==> config.mk <==
export PLATFORM = asap7
export DESIGN_NAME = exc_ctrl_flat
export DESIGN_NICKNAME = d
export VERILOG_FILES = /design/src/rtl/exc_ctrl_pkg.sv /design/src/rtl/exc_ctrl_if.sv /design/src/rtl/exc_ctrl_prio_enc.sv /design/src/rtl/exc_ctrl.sv /design/src/flat_wrapper.sv
export SDC_FILE = /design/constraint.sdc
export NUM_CORES = 1
export LEC_CHECK = 0
export BUFFER_PORTS_ARGS = -buffer_cell BUFx4_ASAP7_75t_R
export CELL_PAD_IN_SITES_DETAIL_PLACEMENT = 1
export CELL_PAD_IN_SITES_GLOBAL_PLACEMENT = 1
export CORE_MARGIN = 1
export CORE_UTILIZATION = 25
export CORNER = WC
export CTS_CLUSTER_SIZE = 16
export DETAILED_ROUTE_END_ITERATION = 8
export GPL_TIMING_DRIVEN = 0
export PLACE_DENSITY_LB_ADDON = 0.08
export REMOVE_ABC_BUFFERS = 1
export SETUP_SLACK_MARGIN = 5.0
export SLEW_MARGIN = 5
export SYNTH_ARGS = -nofsm -noshare
export SYNTH_HDL_FRONTEND = slang
export SYNTH_SLANG_ARGS = --single-unit
export TNS_END_PERCENT = 30
==> constraint.sdc <==
# times in ps, capacitances in fF
create_clock -name clk -period 1260 [get_ports clk]
set_input_delay 0 -clock clk [delete_from_list [all_inputs] [get_ports clk]]
set_output_delay 0 -clock clk [all_outputs]
set_load 2 [all_outputs]
==> src/rtl/exc_ctrl_pkg.sv <==
// Shared definitions for the writeback-stage exception controller: request bit
// indices, exception codes, register select values and CP0 field positions.
package exc_pkg;

    localparam int unsigned EXC_REQ_W   = 15;
    localparam int unsigned EXC_NUM_SRC = 14;

    // Request bit index doubles as priority rank: bit 0 is highest. Bit 14 is reserved.
    localparam int unsigned EXC_DADEL   = 0;
    localparam int unsigned EXC_DTLBL   = 1;
    localparam int unsigned EXC_DADES   = 2;
    localparam int unsigned EXC_DTLBMOD = 3;
    localparam int unsigned EXC_DTLBS   = 4;
    localparam int unsigned EXC_RI      = 5;
    localparam int unsigned EXC_CPU     = 6;
    localparam int unsigned EXC_BREAK   = 7;
    localparam int unsigned EXC_SYSCALL = 8;
    localparam int unsigned EXC_IADEL   = 9;
    localparam int unsigned EXC_ITLBL   = 10;
    localparam int unsigned EXC_IBE     = 11;
    localparam int unsigned EXC_DBE     = 12;
    localparam int unsigned EXC_OV      = 13;

    typedef enum logic [4:0] {
        ExcInt  = 5'd0,
        ExcMod  = 5'd1,
        ExcTlbl = 5'd2,
        ExcTlbs = 5'd3,
        ExcAdel = 5'd4,
        ExcAdes = 5'd5,
        ExcIbe  = 5'd6,
        ExcDbe  = 5'd7,
        ExcSys  = 5'd8,
        ExcBp   = 5'd9,
        ExcRi   = 5'd10,
        ExcCpu  = 5'd11,
        ExcOv   = 5'd12
    } exc_code_e;

    localparam logic [1:0] SEL_STATUS = 2'd0;
    localparam logic [1:0] SEL_CAUSE  = 2'd1;
    localparam logic [1:0] SEL_EPC    = 2'd2;

    localparam int unsigned STATUS_IE     = 0;
    localparam int unsigned STATUS_EXL    = 1;
    localparam int unsigned STATUS_IM_LSB = 8;
    localparam int unsigned CAUSE_CODE_LSB = 2;
    localparam int unsigned CAUSE_IP_LSB   = 8;
    localparam int unsigned CAUSE_BD       = 31;

    function automatic exc_code_e exc_code_of(input int unsigned idx);
        case (idx)
            EXC_DADEL:   return ExcAdel;
            EXC_DTLBL:   return ExcTlbl;
            EXC_DADES:   return ExcAdes;
            EXC_DTLBMOD: return ExcMod;
            EXC_DTLBS:   return ExcTlbs;
            EXC_RI:      return ExcRi;
            EXC_CPU:     return ExcCpu;
            EXC_BREAK:   return ExcBp;
            EXC_SYSCALL: return ExcSys;
            EXC_IADEL:   return ExcAdel;
            EXC_ITLBL:   return ExcTlbl;
            EXC_IBE:     return ExcIbe;
            EXC_DBE:     return ExcDbe;
            EXC_OV:      return ExcOv;
            default:     return ExcInt;
        endcase
    endfunction

    // Address-related codes (TLB and alignment faults) capture the faulting address.
    function automatic logic code_has_badvaddr(input exc_code_e code);
        return (code >= ExcMod) && (code <= ExcAdes);
    endfunction

endpackage

==> src/rtl/exc_ctrl_if.sv <==
// Pipeline-facing bundle of the exception controller: request/control inputs
// and architectural register / redirect outputs.
interface exc_ctrl_if #(
    parameter int unsigned N_IRQ = 8
);
    import exc_pkg::*;

    logic [EXC_REQ_W-1:0] exc_req;
    logic [N_IRQ-1:0]     irq;
    logic [31:0]          pc_wb;
    logic                 delay_slot;
    logic [31:0]          badvaddr_in;
    logic                 eret;
    logic                 mtc0_we;
    logic [1:0]           mtc0_sel;
    logic [31:0]          mtc0_data;
    logic [31:0]          status;
    logic [31:0]          cause;
    logic [31:0]          epc;
    logic [31:0]          badvaddr;
    logic                 e_enter;
    logic                 flush;
    logic [31:0]          vector;

    modport master (
        output exc_req, irq, pc_wb, delay_slot, badvaddr_in, eret,
               mtc0_we, mtc0_sel, mtc0_data,
        input  status, cause, epc, badvaddr, e_enter, flush, vector
    );

    modport slave (
        input  exc_req, irq, pc_wb, delay_slot, badvaddr_in, eret,
               mtc0_we, mtc0_sel, mtc0_data,
        output status, cause, epc, badvaddr, e_enter, flush, vector
    );

endinterface

==> src/rtl/exc_ctrl_prio_enc.sv <==
// Fixed-priority encoder over the synchronous exception flags; lowest set
// index wins and is translated to its ExcCode.
module exc_prio_enc
    import exc_pkg::*;
(
    input  logic [EXC_REQ_W-1:0] req,
    output logic                 valid,
    output exc_code_e            code
);

    logic unused_reserved;
    assign unused_reserved = ^req[EXC_REQ_W-1:EXC_NUM_SRC];

    always_comb begin
        valid = 1'b0;
        code  = ExcInt;
        // Scan downward so the highest-priority (lowest) index is assigned last.
        for (int i = EXC_NUM_SRC - 1; i >= 0; i--) begin
            if (req[i]) begin
                valid = 1'b1;
                code  = exc_code_of(i);
            end
        end
    end

endmodule

==> src/rtl/exc_ctrl.sv <==
// Writeback-boundary exception/interrupt controller: holds Status, Cause, EPC,
// BadVAddr and the interrupt-pending register, and drives the pipeline redirect.
module exc_ctrl
    import exc_pkg::*;
#(
    parameter int unsigned N_IRQ       = 8,
    parameter logic [31:0] VEC_RESET   = 32'h8000_0100,
    parameter logic [31:0] VEC_GENERAL = 32'h8000_0000,
    parameter logic [31:0] VEC_IRQ     = 32'h8000_0200
) (
    input logic       clk,
    input logic       reset,
    exc_ctrl_if.slave bus
);

    logic             ie_q, ie_d;
    logic             exl_q, exl_d;
    logic [N_IRQ-1:0] im_q, im_d;
    logic             bd_q, bd_d;
    exc_code_e        code_q, code_d;
    logic [31:0]      epc_q, epc_d;
    logic [31:0]      badvaddr_q, badvaddr_d;
    logic [N_IRQ-1:0] ip_q;

    logic      sync_valid;
    exc_code_e sync_code;
    logic      irq_take;
    logic      take;
    logic      eret_take;
    exc_code_e take_code;

    exc_prio_enc u_prio_enc (
        .req   (bus.exc_req),
        .valid (sync_valid),
        .code  (sync_code)
    );

    assign irq_take  = !sync_valid && ie_q && !exl_q && |(ip_q & im_q);
    assign take      = sync_valid || irq_take;
    assign eret_take = bus.eret && !take;
    assign take_code = sync_valid ? sync_code : ExcInt;

    // Redirect outputs
    always_comb begin
        bus.e_enter = 1'b0;
        bus.flush   = 1'b0;
        bus.vector  = '0;
        if (reset) begin
            bus.e_enter = 1'b1;
            bus.flush   = 1'b1;
            bus.vector  = VEC_RESET;
        end else if (take) begin
            bus.e_enter = 1'b1;
            bus.flush   = 1'b1;
            bus.vector  = sync_valid ? VEC_GENERAL : VEC_IRQ;
        end else if (eret_take) begin
            bus.flush  = 1'b1;
            bus.vector = epc_q;
        end
    end

    // Next state: software writes first, then hardware events override per register.
    always_comb begin
        ie_d       = ie_q;
        exl_d      = exl_q;
        im_d       = im_q;
        bd_d       = bd_q;
        code_d     = code_q;
        epc_d      = epc_q;
        badvaddr_d = badvaddr_q;

        if (bus.mtc0_we) begin
            unique case (bus.mtc0_sel)
                SEL_STATUS: begin
                    if (!take && !eret_take) begin
                        ie_d  = bus.mtc0_data[STATUS_IE];
                        exl_d = bus.mtc0_data[STATUS_EXL];
                        im_d  = bus.mtc0_data[STATUS_IM_LSB +: N_IRQ];
                    end
                end
                SEL_CAUSE: begin
                    if (!take) bd_d = bus.mtc0_data[CAUSE_BD];
                end
                SEL_EPC: begin
                    // A nested entry leaves EPC alone, so the write still lands.
                    if (!take || exl_q) epc_d = bus.mtc0_data;
                end
                default: ;
            endcase
        end

        if (take) begin
            exl_d  = 1'b1;
            code_d = take_code;
            if (!exl_q) begin
                epc_d = bus.delay_slot ? bus.pc_wb - 32'd4 : bus.pc_wb;
                bd_d  = bus.delay_slot;
            end
            if (sync_valid && code_has_badvaddr(sync_code)) badvaddr_d = bus.badvaddr_in;
        end else if (eret_take) begin
            exl_d = 1'b0;
        end
    end

    always_ff @(posedge clk) begin
        if (reset) begin
            ie_q       <= 1'b0;
            exl_q      <= 1'b0;
            im_q       <= '0;
            bd_q       <= 1'b0;
            code_q     <= ExcInt;
            epc_q      <= '0;
            badvaddr_q <= '0;
            ip_q       <= '0;
        end else begin
            ie_q       <= ie_d;
            exl_q      <= exl_d;
            im_q       <= im_d;
            bd_q       <= bd_d;
            code_q     <= code_d;
            epc_q      <= epc_d;
            badvaddr_q <= badvaddr_d;
            ip_q       <= bus.irq;
        end
    end

    always_comb begin
        bus.status                             = '0;
        bus.status[STATUS_IE]                  = ie_q;
        bus.status[STATUS_EXL]                 = exl_q;
        bus.status[STATUS_IM_LSB +: N_IRQ]     = im_q;
        bus.cause                              = '0;
        bus.cause[CAUSE_BD]                    = bd_q;
        bus.cause[CAUSE_IP_LSB +: N_IRQ]       = ip_q;
        bus.cause[CAUSE_CODE_LSB +: 5]         = code_q;
    end

    assign bus.epc      = epc_q;
    assign bus.badvaddr = badvaddr_q;

endmodule

==> src/flat_wrapper.sv <==
// flat-port wrapper written by rule: the top's interface ports become plain ports
module exc_ctrl_flat import exc_pkg::*;
#(
    parameter int unsigned N_IRQ       = 8,
    parameter logic [31:0] VEC_RESET   = 32'h8000_0100,
    parameter logic [31:0] VEC_GENERAL = 32'h8000_0000,
    parameter logic [31:0] VEC_IRQ     = 32'h8000_0200
)
  (clk, reset, bus_exc_req, bus_irq, bus_pc_wb, bus_delay_slot, bus_badvaddr_in, bus_eret, bus_mtc0_we, bus_mtc0_sel, bus_mtc0_data, bus_status, bus_cause, bus_epc, bus_badvaddr, bus_e_enter, bus_flush, bus_vector);
  exc_ctrl_if #(.N_IRQ(N_IRQ)) bus_i ();
  input logic clk;
  input logic reset;
  input wire logic [$bits(bus_i.exc_req)-1:0] bus_exc_req;
  input wire logic [$bits(bus_i.irq)-1:0] bus_irq;
  input wire logic [$bits(bus_i.pc_wb)-1:0] bus_pc_wb;
  input wire logic [$bits(bus_i.delay_slot)-1:0] bus_delay_slot;
  input wire logic [$bits(bus_i.badvaddr_in)-1:0] bus_badvaddr_in;
  input wire logic [$bits(bus_i.eret)-1:0] bus_eret;
  input wire logic [$bits(bus_i.mtc0_we)-1:0] bus_mtc0_we;
  input wire logic [$bits(bus_i.mtc0_sel)-1:0] bus_mtc0_sel;
  input wire logic [$bits(bus_i.mtc0_data)-1:0] bus_mtc0_data;
  output wire logic [$bits(bus_i.status)-1:0] bus_status;
  output wire logic [$bits(bus_i.cause)-1:0] bus_cause;
  output wire logic [$bits(bus_i.epc)-1:0] bus_epc;
  output wire logic [$bits(bus_i.badvaddr)-1:0] bus_badvaddr;
  output wire logic [$bits(bus_i.e_enter)-1:0] bus_e_enter;
  output wire logic [$bits(bus_i.flush)-1:0] bus_flush;
  output wire logic [$bits(bus_i.vector)-1:0] bus_vector;
  assign bus_i.exc_req = bus_exc_req;
  assign bus_i.irq = bus_irq;
  assign bus_i.pc_wb = bus_pc_wb;
  assign bus_i.delay_slot = bus_delay_slot;
  assign bus_i.badvaddr_in = bus_badvaddr_in;
  assign bus_i.eret = bus_eret;
  assign bus_i.mtc0_we = bus_mtc0_we;
  assign bus_i.mtc0_sel = bus_mtc0_sel;
  assign bus_i.mtc0_data = bus_mtc0_data;
  assign bus_status = bus_i.status;
  assign bus_cause = bus_i.cause;
  assign bus_epc = bus_i.epc;
  assign bus_badvaddr = bus_i.badvaddr;
  assign bus_e_enter = bus_i.e_enter;
  assign bus_flush = bus_i.flush;
  assign bus_vector = bus_i.vector;
  exc_ctrl #(.N_IRQ(N_IRQ), .VEC_RESET(VEC_RESET), .VEC_GENERAL(VEC_GENERAL), .VEC_IRQ(VEC_IRQ)) u_core (.clk(clk), .reset(reset), .bus(bus_i));
endmodule
==> summary.md, run 1 <==
| Metric | Value |
|---|---|
| Dpl hpwl | `1980 µm` |
| Final Hold Vio Count | `0` |
| Worst Skew | `7.02 ps` |
| CTS H-Tree Depth | `3` |
| Layout Nets | `1,260` |
| Multi-input gate area | `42.6 µm²` |
| CP cell instances | `OAI22x1 > OR4x1 > AO21x2 > OR3x1 > BUFx6f > BUFx6f > BUFx6f > BUFx6f > BUFx6f > NOR2x1 > BUFx4` |
| Clk sink count | `87` |
| Yosys top cell by area | `DFFHQNx1` |
| Clock buffer depth | `2` |
| Setup tns final | `0 ps` |
| Std-Cell Rows | `65` |
| CP Capture Type | `primary output` |
| Cell Area, Synth | `79.9 µm²` |
| Crit Reg-Reg Endpoint | `u_core.bus.epc[21]` |
| Crit Path Max Fanout | `15` |
| Routed Wire Length | `2620 µm` |
| Fmax | `1320 MHz` |
| Syn avg cell area | `0.124 µm²` |
| Pin slew with the least headroom to its limit | `271 ps` |
| Core area | `313 µm²` |
| Final Worst Setup Slack | `504 ps` |
| Starting Density | `0.255` |
| Share of power burned in registers | `0.435` |
| Top cell type's share of synthesized area | `0.318` |
| Setup CP Type | `register to primary output` |
| Initial drt markers | `103` |
| DR pass1 iterations | `4` |
| Ranking of synthesized cells by area | `DFFHQNx1 32%, AOI221x1 8.2%, BUFx2 8.1%` |
| FF-to-FF path depth | `8` |
| Synth Instances | `643` |
| GRT Total Usage | `0.0785` |
| RSZ-0062 raised after global routing | `false` |
| I/O Pins | `288` |
| Wirelength per Cell | `2.06 µm` |
| Ratio of cells with drive above 1 in the final layout | `0.577` |
| Gpl congestion | `0.533` |
| IO Port Bufs | `245` |
| Startpoint types | `register` |
| Grt peak-use layer | `M2` |
| Crit path largest cell delay | `98 ps` |
| Hold_buf cts | `204` |
| Post CTS Setup Buffer Count | `0` |
| Synthesis-to-layout area growth | `61.4%` |
| Outcome | `completed` |
| Combinational fraction of design power | `0.325` |
| Clk Tree Root Cell | `BUFx4` |
| Ys Warns | `1` |
| Max-slew violations | `0` |
| Sequential Area | `25.4 µm²` |
| Clock Pin Slew Worst Setup and Hold Paths | `48 ps` |
| Vias in the first global route | `7,788` |
| M4 WL post-DR | `208 µm` |
| Fin crit share | `0.600` |
| Most common cell after layout, fill and taps aside | `BUFx2` |
| Worst vdd ir | `0.000396 V` |
| Clk pwr share | `0.240` |
| CP dominant cell by count | `BUFx6f` |
| Final core utilization | `0.412` |
| Worst Path Arrival | `756 ps` |
| Relative slew slack | `0.154` |
| Fillers | `2,084` |
| Hold crit path type | `input pin to register` |
| P_sw | `0.0504 mW` |
| TritonCTS clock tree | `done` |
| Slowest CP cell | `OR3x1` |
| Distinct cell type count after synthesis | `30` |
| DRC Markers | `0` |
| M2 Resource Use GR | `0.162` |
| Design area | `129 µm²` |
| Yosys reg bits | `87` |
| CP Buf/Inv Count | `6` |
| Commonest cells after routing, fill and taps aside | `264 x BUFx2, 254 x BUFx4, 102 x INVx1` |
| # setup viols final | `0` |
| CP top delay family | `buffers and inverters` |
| M2 wire length | `1000 µm` |
| Post_cts resized | `0` |
| HP Start | `bus_badvaddr_in[7]` |
| Dpl ws | `596 ps` |
| Worst R2R Start | `u_core.ip_q[4]` |
| Die X | `19.9 µm` |
| Hold path endpoint | `u_core.bus.badvaddr[7]` |
| Worst path required time | `1260 ps` |
| M3 usage | `0.157` |
| Post-synthesis sequential area ratio | `0.318` |
| M4 Resource Use GR | `0.0298` |
| Die Footprint | `395 µm²` |
| First-pass GRT wire length | `3930 µm` |
| DRT antenna net count | `0` |
| Total gr overflow | `0` |
| Ant diodes | `0` |
| Leak | `1730 nW` |
| Hold path cells | `5` |
| R2r setup slk | `783 ps` |
| Die height | `19.9 µm` |
| DP Area | `107 µm²` |
| Pwr Density | `1270 nW/µm²` |
| Minimum clock period | `756 ps` |
| Internal power | `0.112 mW` |
| Via count | `7,622` |
| DR WL M3 | `1240 µm` |
| CTS Buf Count | `9` |
| Skew-Pair Late Insertion Delay | `97 ps` |
| Max Cap Viol | `0` |
| Pin count of the biggest net entering global routing | `70` |
| Hold Slack | `4.33 ps` |
| Net switching share of the total power | `0.307` |
| Drt via density | `6.01` |
[worst max-delay path by stage]
stage	startpoint	end	slack, ps	cells after the start
2_1_floorplan	bus_exc_req[0]	u_core.bus.badvaddr[0]	629	4
3_3_place_gp	bus_exc_req[1]	u_core.bus.badvaddr[9]	458	5
3_5_place_dp	bus_exc_req[1]	bus_vector[17]	596	12
4_1_cts	u_core.ip_q[4]	bus_vector[17]	486	11
5_1_grt	u_core.ip_q[4]	bus_vector[17]	464	11
6_report	u_core.ip_q[4]	bus_vector[17]	504	11
[kinds of logic after synthesis]
logic type | count (synthesis) | share of synthesized area
buffers and inverters | 200 | 0.149
DFF | 87 | 0.318
AOI/OAI and AO/OA | 142 | 0.261
and+or+nand+nor | 189 | 0.223
other | 1 | 0.000548
xor gates and xnor gates | 24 | 0.0482
[registers in the layout, indices dropped and copies added (netlist names)]
| register | cells |
|---|---|
| u_core.bus.badvaddr | 32 |
| u_core.bus.epc | 32 |
| u_core.im_q | 8 |
| u_core.ip_q | 8 |
| u_core.code_q | 4 |
| u_core.bd_q | 1 |
| u_core.exl_q | 1 |
| u_core.ie_q | 1 |
[routing by layer]
| layer | vias to the layer above | part of all wire |
|---|---|---|
| M5 | 0 | 0.066 |
| M3 | 390 | 0.47 |
| M7 | - | 0 |
| M1 | 3077 | - |
| M2 | 3992 | 0.38 |
| M4 | 163 | 0.079 |
| M6 | 0 | 0 |
[power groups by stage]
stage / clock (mW) / sequential [mW] / combinational [mW]
after detailed placement: 0 / 0.0740 / 0.0414
after global routing: 0.0427 / 0.0717 / 0.0561
final: 0.0395 / 0.0714 / 0.0533
after floorplan: 0 / 0.0734 / 0.0189
after global placement: 0 / 0.0739 / 0.0401
after CTS: 0.0406 / 0.0714 / 0.0506
[through the flow]
step,instances,total power [mW]
after floorplan,585,0.0923
after global placement,960,0.114
after detailed placement,988,0.115
after CTS,1208,0.163
after global routing,1269,0.171
final,1269,0.164
[cells in the mapped netlist]
library cell / instances
AOI211x1: 30
OAI22x1: 4
OA211x2: 42
BUFx12f: 1
AND3x1: 4
TIELOx1: 1
BUFx2: 89
AOI21x1: 5
OAI21x1: 5
OR3x1: 32
AO32x1: 2
XNOR2x2: 1
OR5x1: 11
AOI221x1: 32
NOR3x1: 1
XOR2x2: 23
BUFx3: 8
INVx1: 102
AO21x2: 1
NOR2x1: 57
OA21x2: 5
OR4x1: 23
OR2x2: 7
NAND2x1: 32
DFFHQNx1: 87
AO21x1: 13
AND2x2: 12
AOI22x1: 2
AO22x1: 1
NOR2x2: 10
[worst register-to-register path, stage delays in order (launching register included)]
cell	delay [ps]
DFFHQNx1	94
OAI22x1	28
OR4x1	91
AOI22x1	88
BUFx6f	58
OA211x2	45
AOI211x1	15
BUFx2	34
BUFx2	27
[area by class of cell]
| cell class | count | share of cell area |
|---|---|---|
| clock buffers | 10 | 0.00769 |
| well taps | 130 | 0.0294 |
| inverters | 102 | 0.0346 |
| repair buffers | 538 | 0.381 |
| multi-input cells | 355 | 0.330 |
| clock inverters | 6 | 0.00667 |
| flip-flops and latches | 87 | 0.197 |
| tie cells | 41 | 0.0139 |
No activity file was read; power rests on OpenSTA's default activity.
==> run 2, diff against run 1 <==
==> constraint.sdc (replaced) <==
# times in ps, capacitances in fF
create_clock -name clk -period 750 [get_ports clk]
set_input_delay 0 -clock clk [delete_from_list [all_inputs] [get_ports clk]]
set_output_delay 0 -clock clk [all_outputs]
set_load 2 [all_outputs]
==> summary.md, run 2 (synthesized netlist as in run 1, its figures left out) <==
| Metric | Value |
|---|---|
| Die Footprint | `395 µm² (unchanged)` |
| DRT antenna net count | `0 (unchanged)` |
| Hold Slack | `4.52 ps (+0.198 ps)` |
| Worst Skew | `7.15 ps (+0.123 ps)` |
| Leak | `1730 nW (+0.12%)` |
| Share of power burned in registers | `0.436 (about the same)` |
| Die X | `19.9 µm (unchanged)` |
| Ratio of cells with drive above 1 in the final layout | `0.578 (+0.00125)` |
| Clk sink count | `87 (unchanged)` |
| # setup viols final | `0 (unchanged)` |
| Initial drt markers | `105 (+1.9%)` |
| Worst path required time | `750 ps (-510 ps)` |
| Clock buffer depth | `2 (unchanged)` |
| Pin count of the biggest net entering global routing | `70 (unchanged)` |
| Most common cell after layout, fill and taps aside | `BUFx2` |
| Ant diodes | `0 (unchanged)` |
| Wirelength per Cell | `2.07 µm (+0.11%)` |
| Clk Tree Root Cell | `BUFx4` |
| FF-to-FF path depth | `6 (-2)` |
| First-pass GRT wire length | `3930 µm (+0.13%)` |
| Drt via density | `5.96 (-0.73%)` |
| Fin crit share | `0.934` |
| Routed Wire Length | `2630 µm (+0.19%)` |
| GRT Total Usage | `0.0786 (+0.000124)` |
| Worst vdd ir | `0.000664 V (+68%)` |
| Combinational fraction of design power | `0.322 (-0.003)` |
| Worst Path Arrival | `700 ps (-56 ps)` |
| Fmax | `1430 MHz` |
| Starting Density | `0.255 (unchanged)` |
| Layout Nets | `1,261 (+0.079%)` |
| Setup CP Type | `register to primary output` |
| Hold crit path type | `input pin to register` |
| Minimum clock period | `700 ps` |
| Final core utilization | `0.412 (about the same)` |
| Total gr overflow | `0 (unchanged)` |
| Clk pwr share | `0.241 (about the same)` |
| DR pass1 iterations | `4 (unchanged)` |
| I/O Pins | `288 (unchanged)` |
| Core area | `313 µm² (unchanged)` |
| Via count | `7,572 (-0.66%)` |
| Std-Cell Rows | `65 (unchanged)` |
| DRC Markers | `0 (unchanged)` |
| Die height | `19.9 µm (unchanged)` |
| Gpl congestion | `0.533 (unchanged)` |
| TritonCTS clock tree | `done` |
| Skew-Pair Late Insertion Delay | `97 ps (about the same)` |
| Pin slew with the least headroom to its limit | `270 ps (-0.637 ps)` |
| Final Hold Vio Count | `0 (unchanged)` |
| Clock Pin Slew Worst Setup and Hold Paths | `47 ps (about the same)` |
| Outcome | `completed` |
| Hold path cells | `5 (unchanged)` |
| Crit Path Max Fanout | `8 (-7)` |
| IO Port Bufs | `245 (unchanged)` |
| Max Cap Viol | `0 (unchanged)` |
| CTS H-Tree Depth | `3 (unchanged)` |
| Critical Path Source | `u_core.ip_q[4]` |
| HP Start | `bus_badvaddr_in[7]` |
| Vias in the first global route | `7,790 (+0.026%)` |
| CP Capture Type | `primary output` |
| Pwr Density | `2130 nW/µm² (+67%)` |
| RSZ-0062 raised after global routing | `false` |
| Synthesis-to-layout area growth | `61.5% (about the same)` |
| Net switching share of the total power | `0.308 (+0.00128)` |
| Max-slew violations | `0 (unchanged)` |
| CTS Buf Count | `9 (unchanged)` |
| Dpl hpwl | `1980 µm (unchanged)` |
| Internal power | `0.188 mW (+68%)` |
| Commonest cells after routing, fill and taps aside | `265 x BUFx2, 254 x BUFx4, 102 x INVx1` |
| Startpoint types | `register` |
| Relative slew slack | `0.156 (+0.00199)` |
| P_sw | `0.0846 mW (+68%)` |
| Worst R2R Start | `u_core.ip_q[4]` |
-- run 2: layer usage --
metal  GRT usage  routed length [µm]  vias to the layer above
M6             0                   0                        0
M7             0                   0                        -
M2         0.163                1010                     3957
M5        0.0347                 171                        0
M1             -                   -                     3079
M3         0.157                1240                      375
M4        0.0298                 207                      161
-- run 2: what timing repair did --
action | in CTS | in global routing
endpoints found under the setup margin | 8 | 0
gates resized for setup | 1 | 0
setup buffers | 1 | 0
hold buffers | 204 | 59
hold endpoints to repair | 86 | 60
-- run 2: final timing paths --
check / slack (ps) / to
worst max register to register: 272 / u_core.im_q[3]
worst min-delay path: 5 / u_core.bus.badvaddr[7]
worst min register to register: 89 / u_core.bus.badvaddr[0]
worst max-delay path: 50 / bus_vector[17]
-- run 2: stage by stage --
stage | TNS (ps) | setup WS (ps) | std cells | cell area (µm²) | power [mW]
final | 0 | 49.7 | 1270 | 129 | 0.275
after global placement | -1544 | -51.8 | 960 | 103 | 0.191
after detailed placement | 0 | 86.2 | 988 | 107 | 0.193
after CTS | 0 | 35.1 | 1209 | 124 | 0.272
after floorplan | 0 | 119 | 585 | 74.2 | 0.155
after global routing | 0 | 17.0 | 1270 | 129 | 0.285
-- run 2: layout make-up --
cell class | count | area [µm²]
Tap cell | 130 | 3.79
Clock inverter | 6 | 0.860
Timing Repair Buffer | 539 | 49.1
Tie cell | 41 | 1.79
Clock buffer | 10 | 0.991
Multi-Input combinational cell | 355 | 42.6
Sequential cell | 87 | 25.4
Fill cell | 2085 | 184
Inverter | 102 | 4.46
-- run 2: power by group through the flow --
stage                     combinational [mW]  sequential, mW  clock, mW
after floorplan                       0.0314           0.123          0
after global placement                0.0666           0.124          0
after detailed placement              0.0688           0.124          0
after CTS                             0.0841           0.120     0.0682
after global routing                  0.0933           0.120     0.0717
final                                 0.0886           0.120     0.0663
-- run 2: worst max-delay path, stage by stage, from the launching register on --
cell and delay, ps:
DFFHQNx1 94, OAI22x1 28, OR4x1 91, AO21x2 56, OR3x2 82, BUFx6f 46
BUFx6f 35, BUFx6f 34, BUFx6f 35, BUFx6f 35, NOR2x1 18, BUFx4 39
==> run 3, diff against run 2 <==
--- a/config.mk
+++ b/config.mk
@@ -5,7 +5,6 @@
 export SDC_FILE = /design/constraint.sdc
 export NUM_CORES = 1
 export LEC_CHECK = 0
-export BUFFER_PORTS_ARGS = -buffer_cell BUFx4_ASAP7_75t_R
 export CELL_PAD_IN_SITES_DETAIL_PLACEMENT = 1
 export CELL_PAD_IN_SITES_GLOBAL_PLACEMENT = 1
 export CORE_MARGIN = 1
@@ -13,6 +12,7 @@
 export CORNER = WC
 export CTS_CLUSTER_SIZE = 16
 export DETAILED_ROUTE_END_ITERATION = 8
+export DONT_BUFFER_PORTS = 1
 export GPL_TIMING_DRIVEN = 0
 export PLACE_DENSITY_LB_ADDON = 0.08
 export REMOVE_ABC_BUFFERS = 1
==> summary.md, run 3 (synthesized netlist as in run 1, its figures left out) <==
| Metric | Value |
|---|---|
| Synthesis-to-layout area growth | `37.1%` |
| Ratio of cells with drive above 1 in the final layout | `0.504 (-0.0745)` |
| Core area | `313 µm² (unchanged)` |
| Crit path largest cell delay | `96 ps (+2 ps)` |
| Final Hold Vio Count | `27 (+27)` |
| DR pass1 iterations | `4 (unchanged)` |
| Final Worst Setup Slack | `63.3 ps (+13.6 ps)` |
| Pin slew with the least headroom to its limit | `267 ps (-2.67 ps)` |
| Placed instance count | `741 (-25%)` |
| M4 WL post-DR | `223 µm (+7.7%)` |
| Gpl congestion | `0.546 (+2.4%)` |
| Post-Layout Cell Count | `1,099 (-13%)` |
| Total gr overflow | `0 (unchanged)` |
| DR WL M3 | `1220 µm (-1.8%)` |
| Most common cell after layout, fill and taps aside | `BUFx2` |
| Slowest CP cell | `DFFHQNx1` |
| Leak | `1270 nW (-27%)` |
| Layout Nets | `1,090 (-14%)` |
| CTS Buf Count | `9 (unchanged)` |
| Hold Slack | `-42.2 ps (-46.7 ps)` |
| Clk sink count | `87 (unchanged)` |
| Worst path required time | `750 ps (about the same)` |
| Fmax | `1460 MHz (+2.0%)` |
| Pwr Total | `0.276 mW (+0.34%)` |
| Crit Path Max Fanout | `8 (unchanged)` |
| Worst Path Arrival | `687 ps (-14 ps)` |
| Commonest cells after routing, fill and taps aside | `339 x BUFx2, 102 x INVx1, 87 x DFFHQNx1` |
| Startpoint types | `register` |
| Die X | `19.9 µm (unchanged)` |
| CP top delay family | `simple AND/OR/NAND/NOR gates` |
| DRC Markers | `0 (unchanged)` |
| First-pass GRT wire length | `3600 µm (-8.3%)` |
| Fin crit share | `0.916 (-0.0182)` |
| GRT Total Usage | `0.0737 (-0.00491)` |
| Dpl ws | `126 ps (+39.6 ps)` |
| Hold crit path type | `input pin to register` |
| Starting Density | `0.255 (unchanged)` |
| Fillers | `1,964 (-5.8%)` |
| TritonCTS clock tree | `done` |
| Clock Pin Slew Worst Setup and Hold Paths | `47 ps (about the same)` |
| CTS H-Tree Depth | `3 (unchanged)` |
| CP dominant cell by count | `BUFx6f` |
| Pin count of the biggest net entering global routing | `65 (-7.1%)` |
| CP Capture Type | `primary output` |
| Multi-input gate area | `42.6 µm² (unchanged)` |
| Outcome | `finished with violations` |
| Clk Tree Root Cell | `BUFx4` |
| IO Port Bufs | `0 (-100%)` |
| Routed Wire Length | `2610 µm (-0.50%)` |
| CP Buf/Inv Count | `5 (-1)` |
| Final core utilization | `0.350 (-0.0624)` |
| I/O Pins | `288 (unchanged)` |
| M2 wire length | `1000 µm (-0.40%)` |
| Failing checks | `negative hold slack` |
| Minimum clock period | `687 ps (-13.6 ps)` |
| Die Footprint | `395 µm² (unchanged)` |
| Max Cap Viol | `0 (unchanged)` |
| Setup CP Type | `register to primary output` |
| Worst Skew | `7.35 ps (+0.209 ps)` |
| Drt via density | `6.35 (+6.6%)` |
| Die height | `19.9 µm (unchanged)` |
| CP cell instances | `OAI22x1 > OR4x1 > AO21x2 > OR3x2 > BUFx6f > BUFx6f > BUFx6f > BUFx6f > BUFx6f > NOR2x1` |
| Worst vdd ir | `0.000728 V (+9.7%)` |
| Clock buffer depth | `2 (unchanged)` |
| Initial drt markers | `104 (-0.95%)` |
| Ant diodes | `0 (unchanged)` |
| Sequential Area | `25.4 µm² (unchanged)` |
| Vias in the first global route | `6,476 (-17%)` |
| RSZ-0062 raised after global routing | `false` |
| Max-slew violations | `0 (unchanged)` |
| Dpl hpwl | `1820 µm (-8.3%)` |
| Skew-Pair Late Insertion Delay | `98 ps (about the same)` |
| # setup viols final | `0 (unchanged)` |
| Pwr Density | `2520 nW/µm² (+18%)` |
| DRT antenna net count | `0 (unchanged)` |
| Wirelength per Cell | `2.38 µm (+15%)` |
| Std-Cell Rows | `65 (unchanged)` |
| Relative slew slack | `0.164 (+0.00835)` |
| Via count | `6,984 (-7.8%)` |
==> run 3: cell count changes in the layout (fill, tap and decap cells not counted) <==
cell and delta:
BUFx16f -2, BUFx2 +74, BUFx24 +2, BUFx4 -245, BUFx4f +2, BUFx8 +1
CKINVDCx5p33 -1, INVx3 +1, INVx5 -3
==> run 3: area by class of cell <==
type                    instances  area share
clock buffers                  13      0.0193
inverters                     102      0.0408
well taps                     130      0.0346
repair buffers                368       0.265
flip-flops and latches         87       0.232
multi-input cells             355       0.389
tie cells                      41      0.0164
clock inverters                 3     0.00280
==> run 3: path summary, 6_finish.rpt <==
check,startpoint,endpoint,slack (ps),cells past startpoint
hold reg to reg,u_core.bus.badvaddr[9],u_core.bus.badvaddr[9],118,2
setup reg to reg,u_core.im_q[4],u_core.bus.epc[24],227,9
setup / recovery,u_core.im_q[4],bus_vector[15],63,10
hold / removal,bus_exc_req[4],u_core.code_q[0],-42,4
==> run 3: worst reg2reg max path: cells and delay by family, from the launching register on <==
family | cells | stage delay [ps]
AOI/OAI and AO/OA | 4 | 162
buffers and inverters | 4 | 153
DFF | 1 | 96
and+or+nand+nor | 1 | 94
==> run 3: power breakdown <==
part / total (mW) / internal, mW / switching (mW)
sequential: 0.120 / 0.114 / 0.00588
combinational: 0.0666 / 0.0343 / 0.0313
clock: 0.0891 / 0.0462 / 0.0428
==> run 3: layer usage <==
metal	up-vias	share of wire	track usage
M1	2737	-	-
M2	3676	0.38	0.149
M3	406	0.47	0.142
M4	165	0.085	0.0361
M5	0	0.064	0.0350
M6	0	0	0
M7	-	0	0
==> run 3: timing repair <==
| action | CTS | global route |
|---|---|---|
| endpoints found under the hold margin | 87 | 87 |
| setup buffers | 0 | 3 |
| endpoints found under the setup margin | 0 | 8 |
| hold buffers | 153 | 184 |
==> run 3: stage by stage <==
step                      area [µm²]  setup TNS (ps)
after floorplan                 74.2               0
after global placement          77.9            -276
after detailed placement        81.9               0
after CTS                       95.6               0
after global routing             109               0
final                            109               0
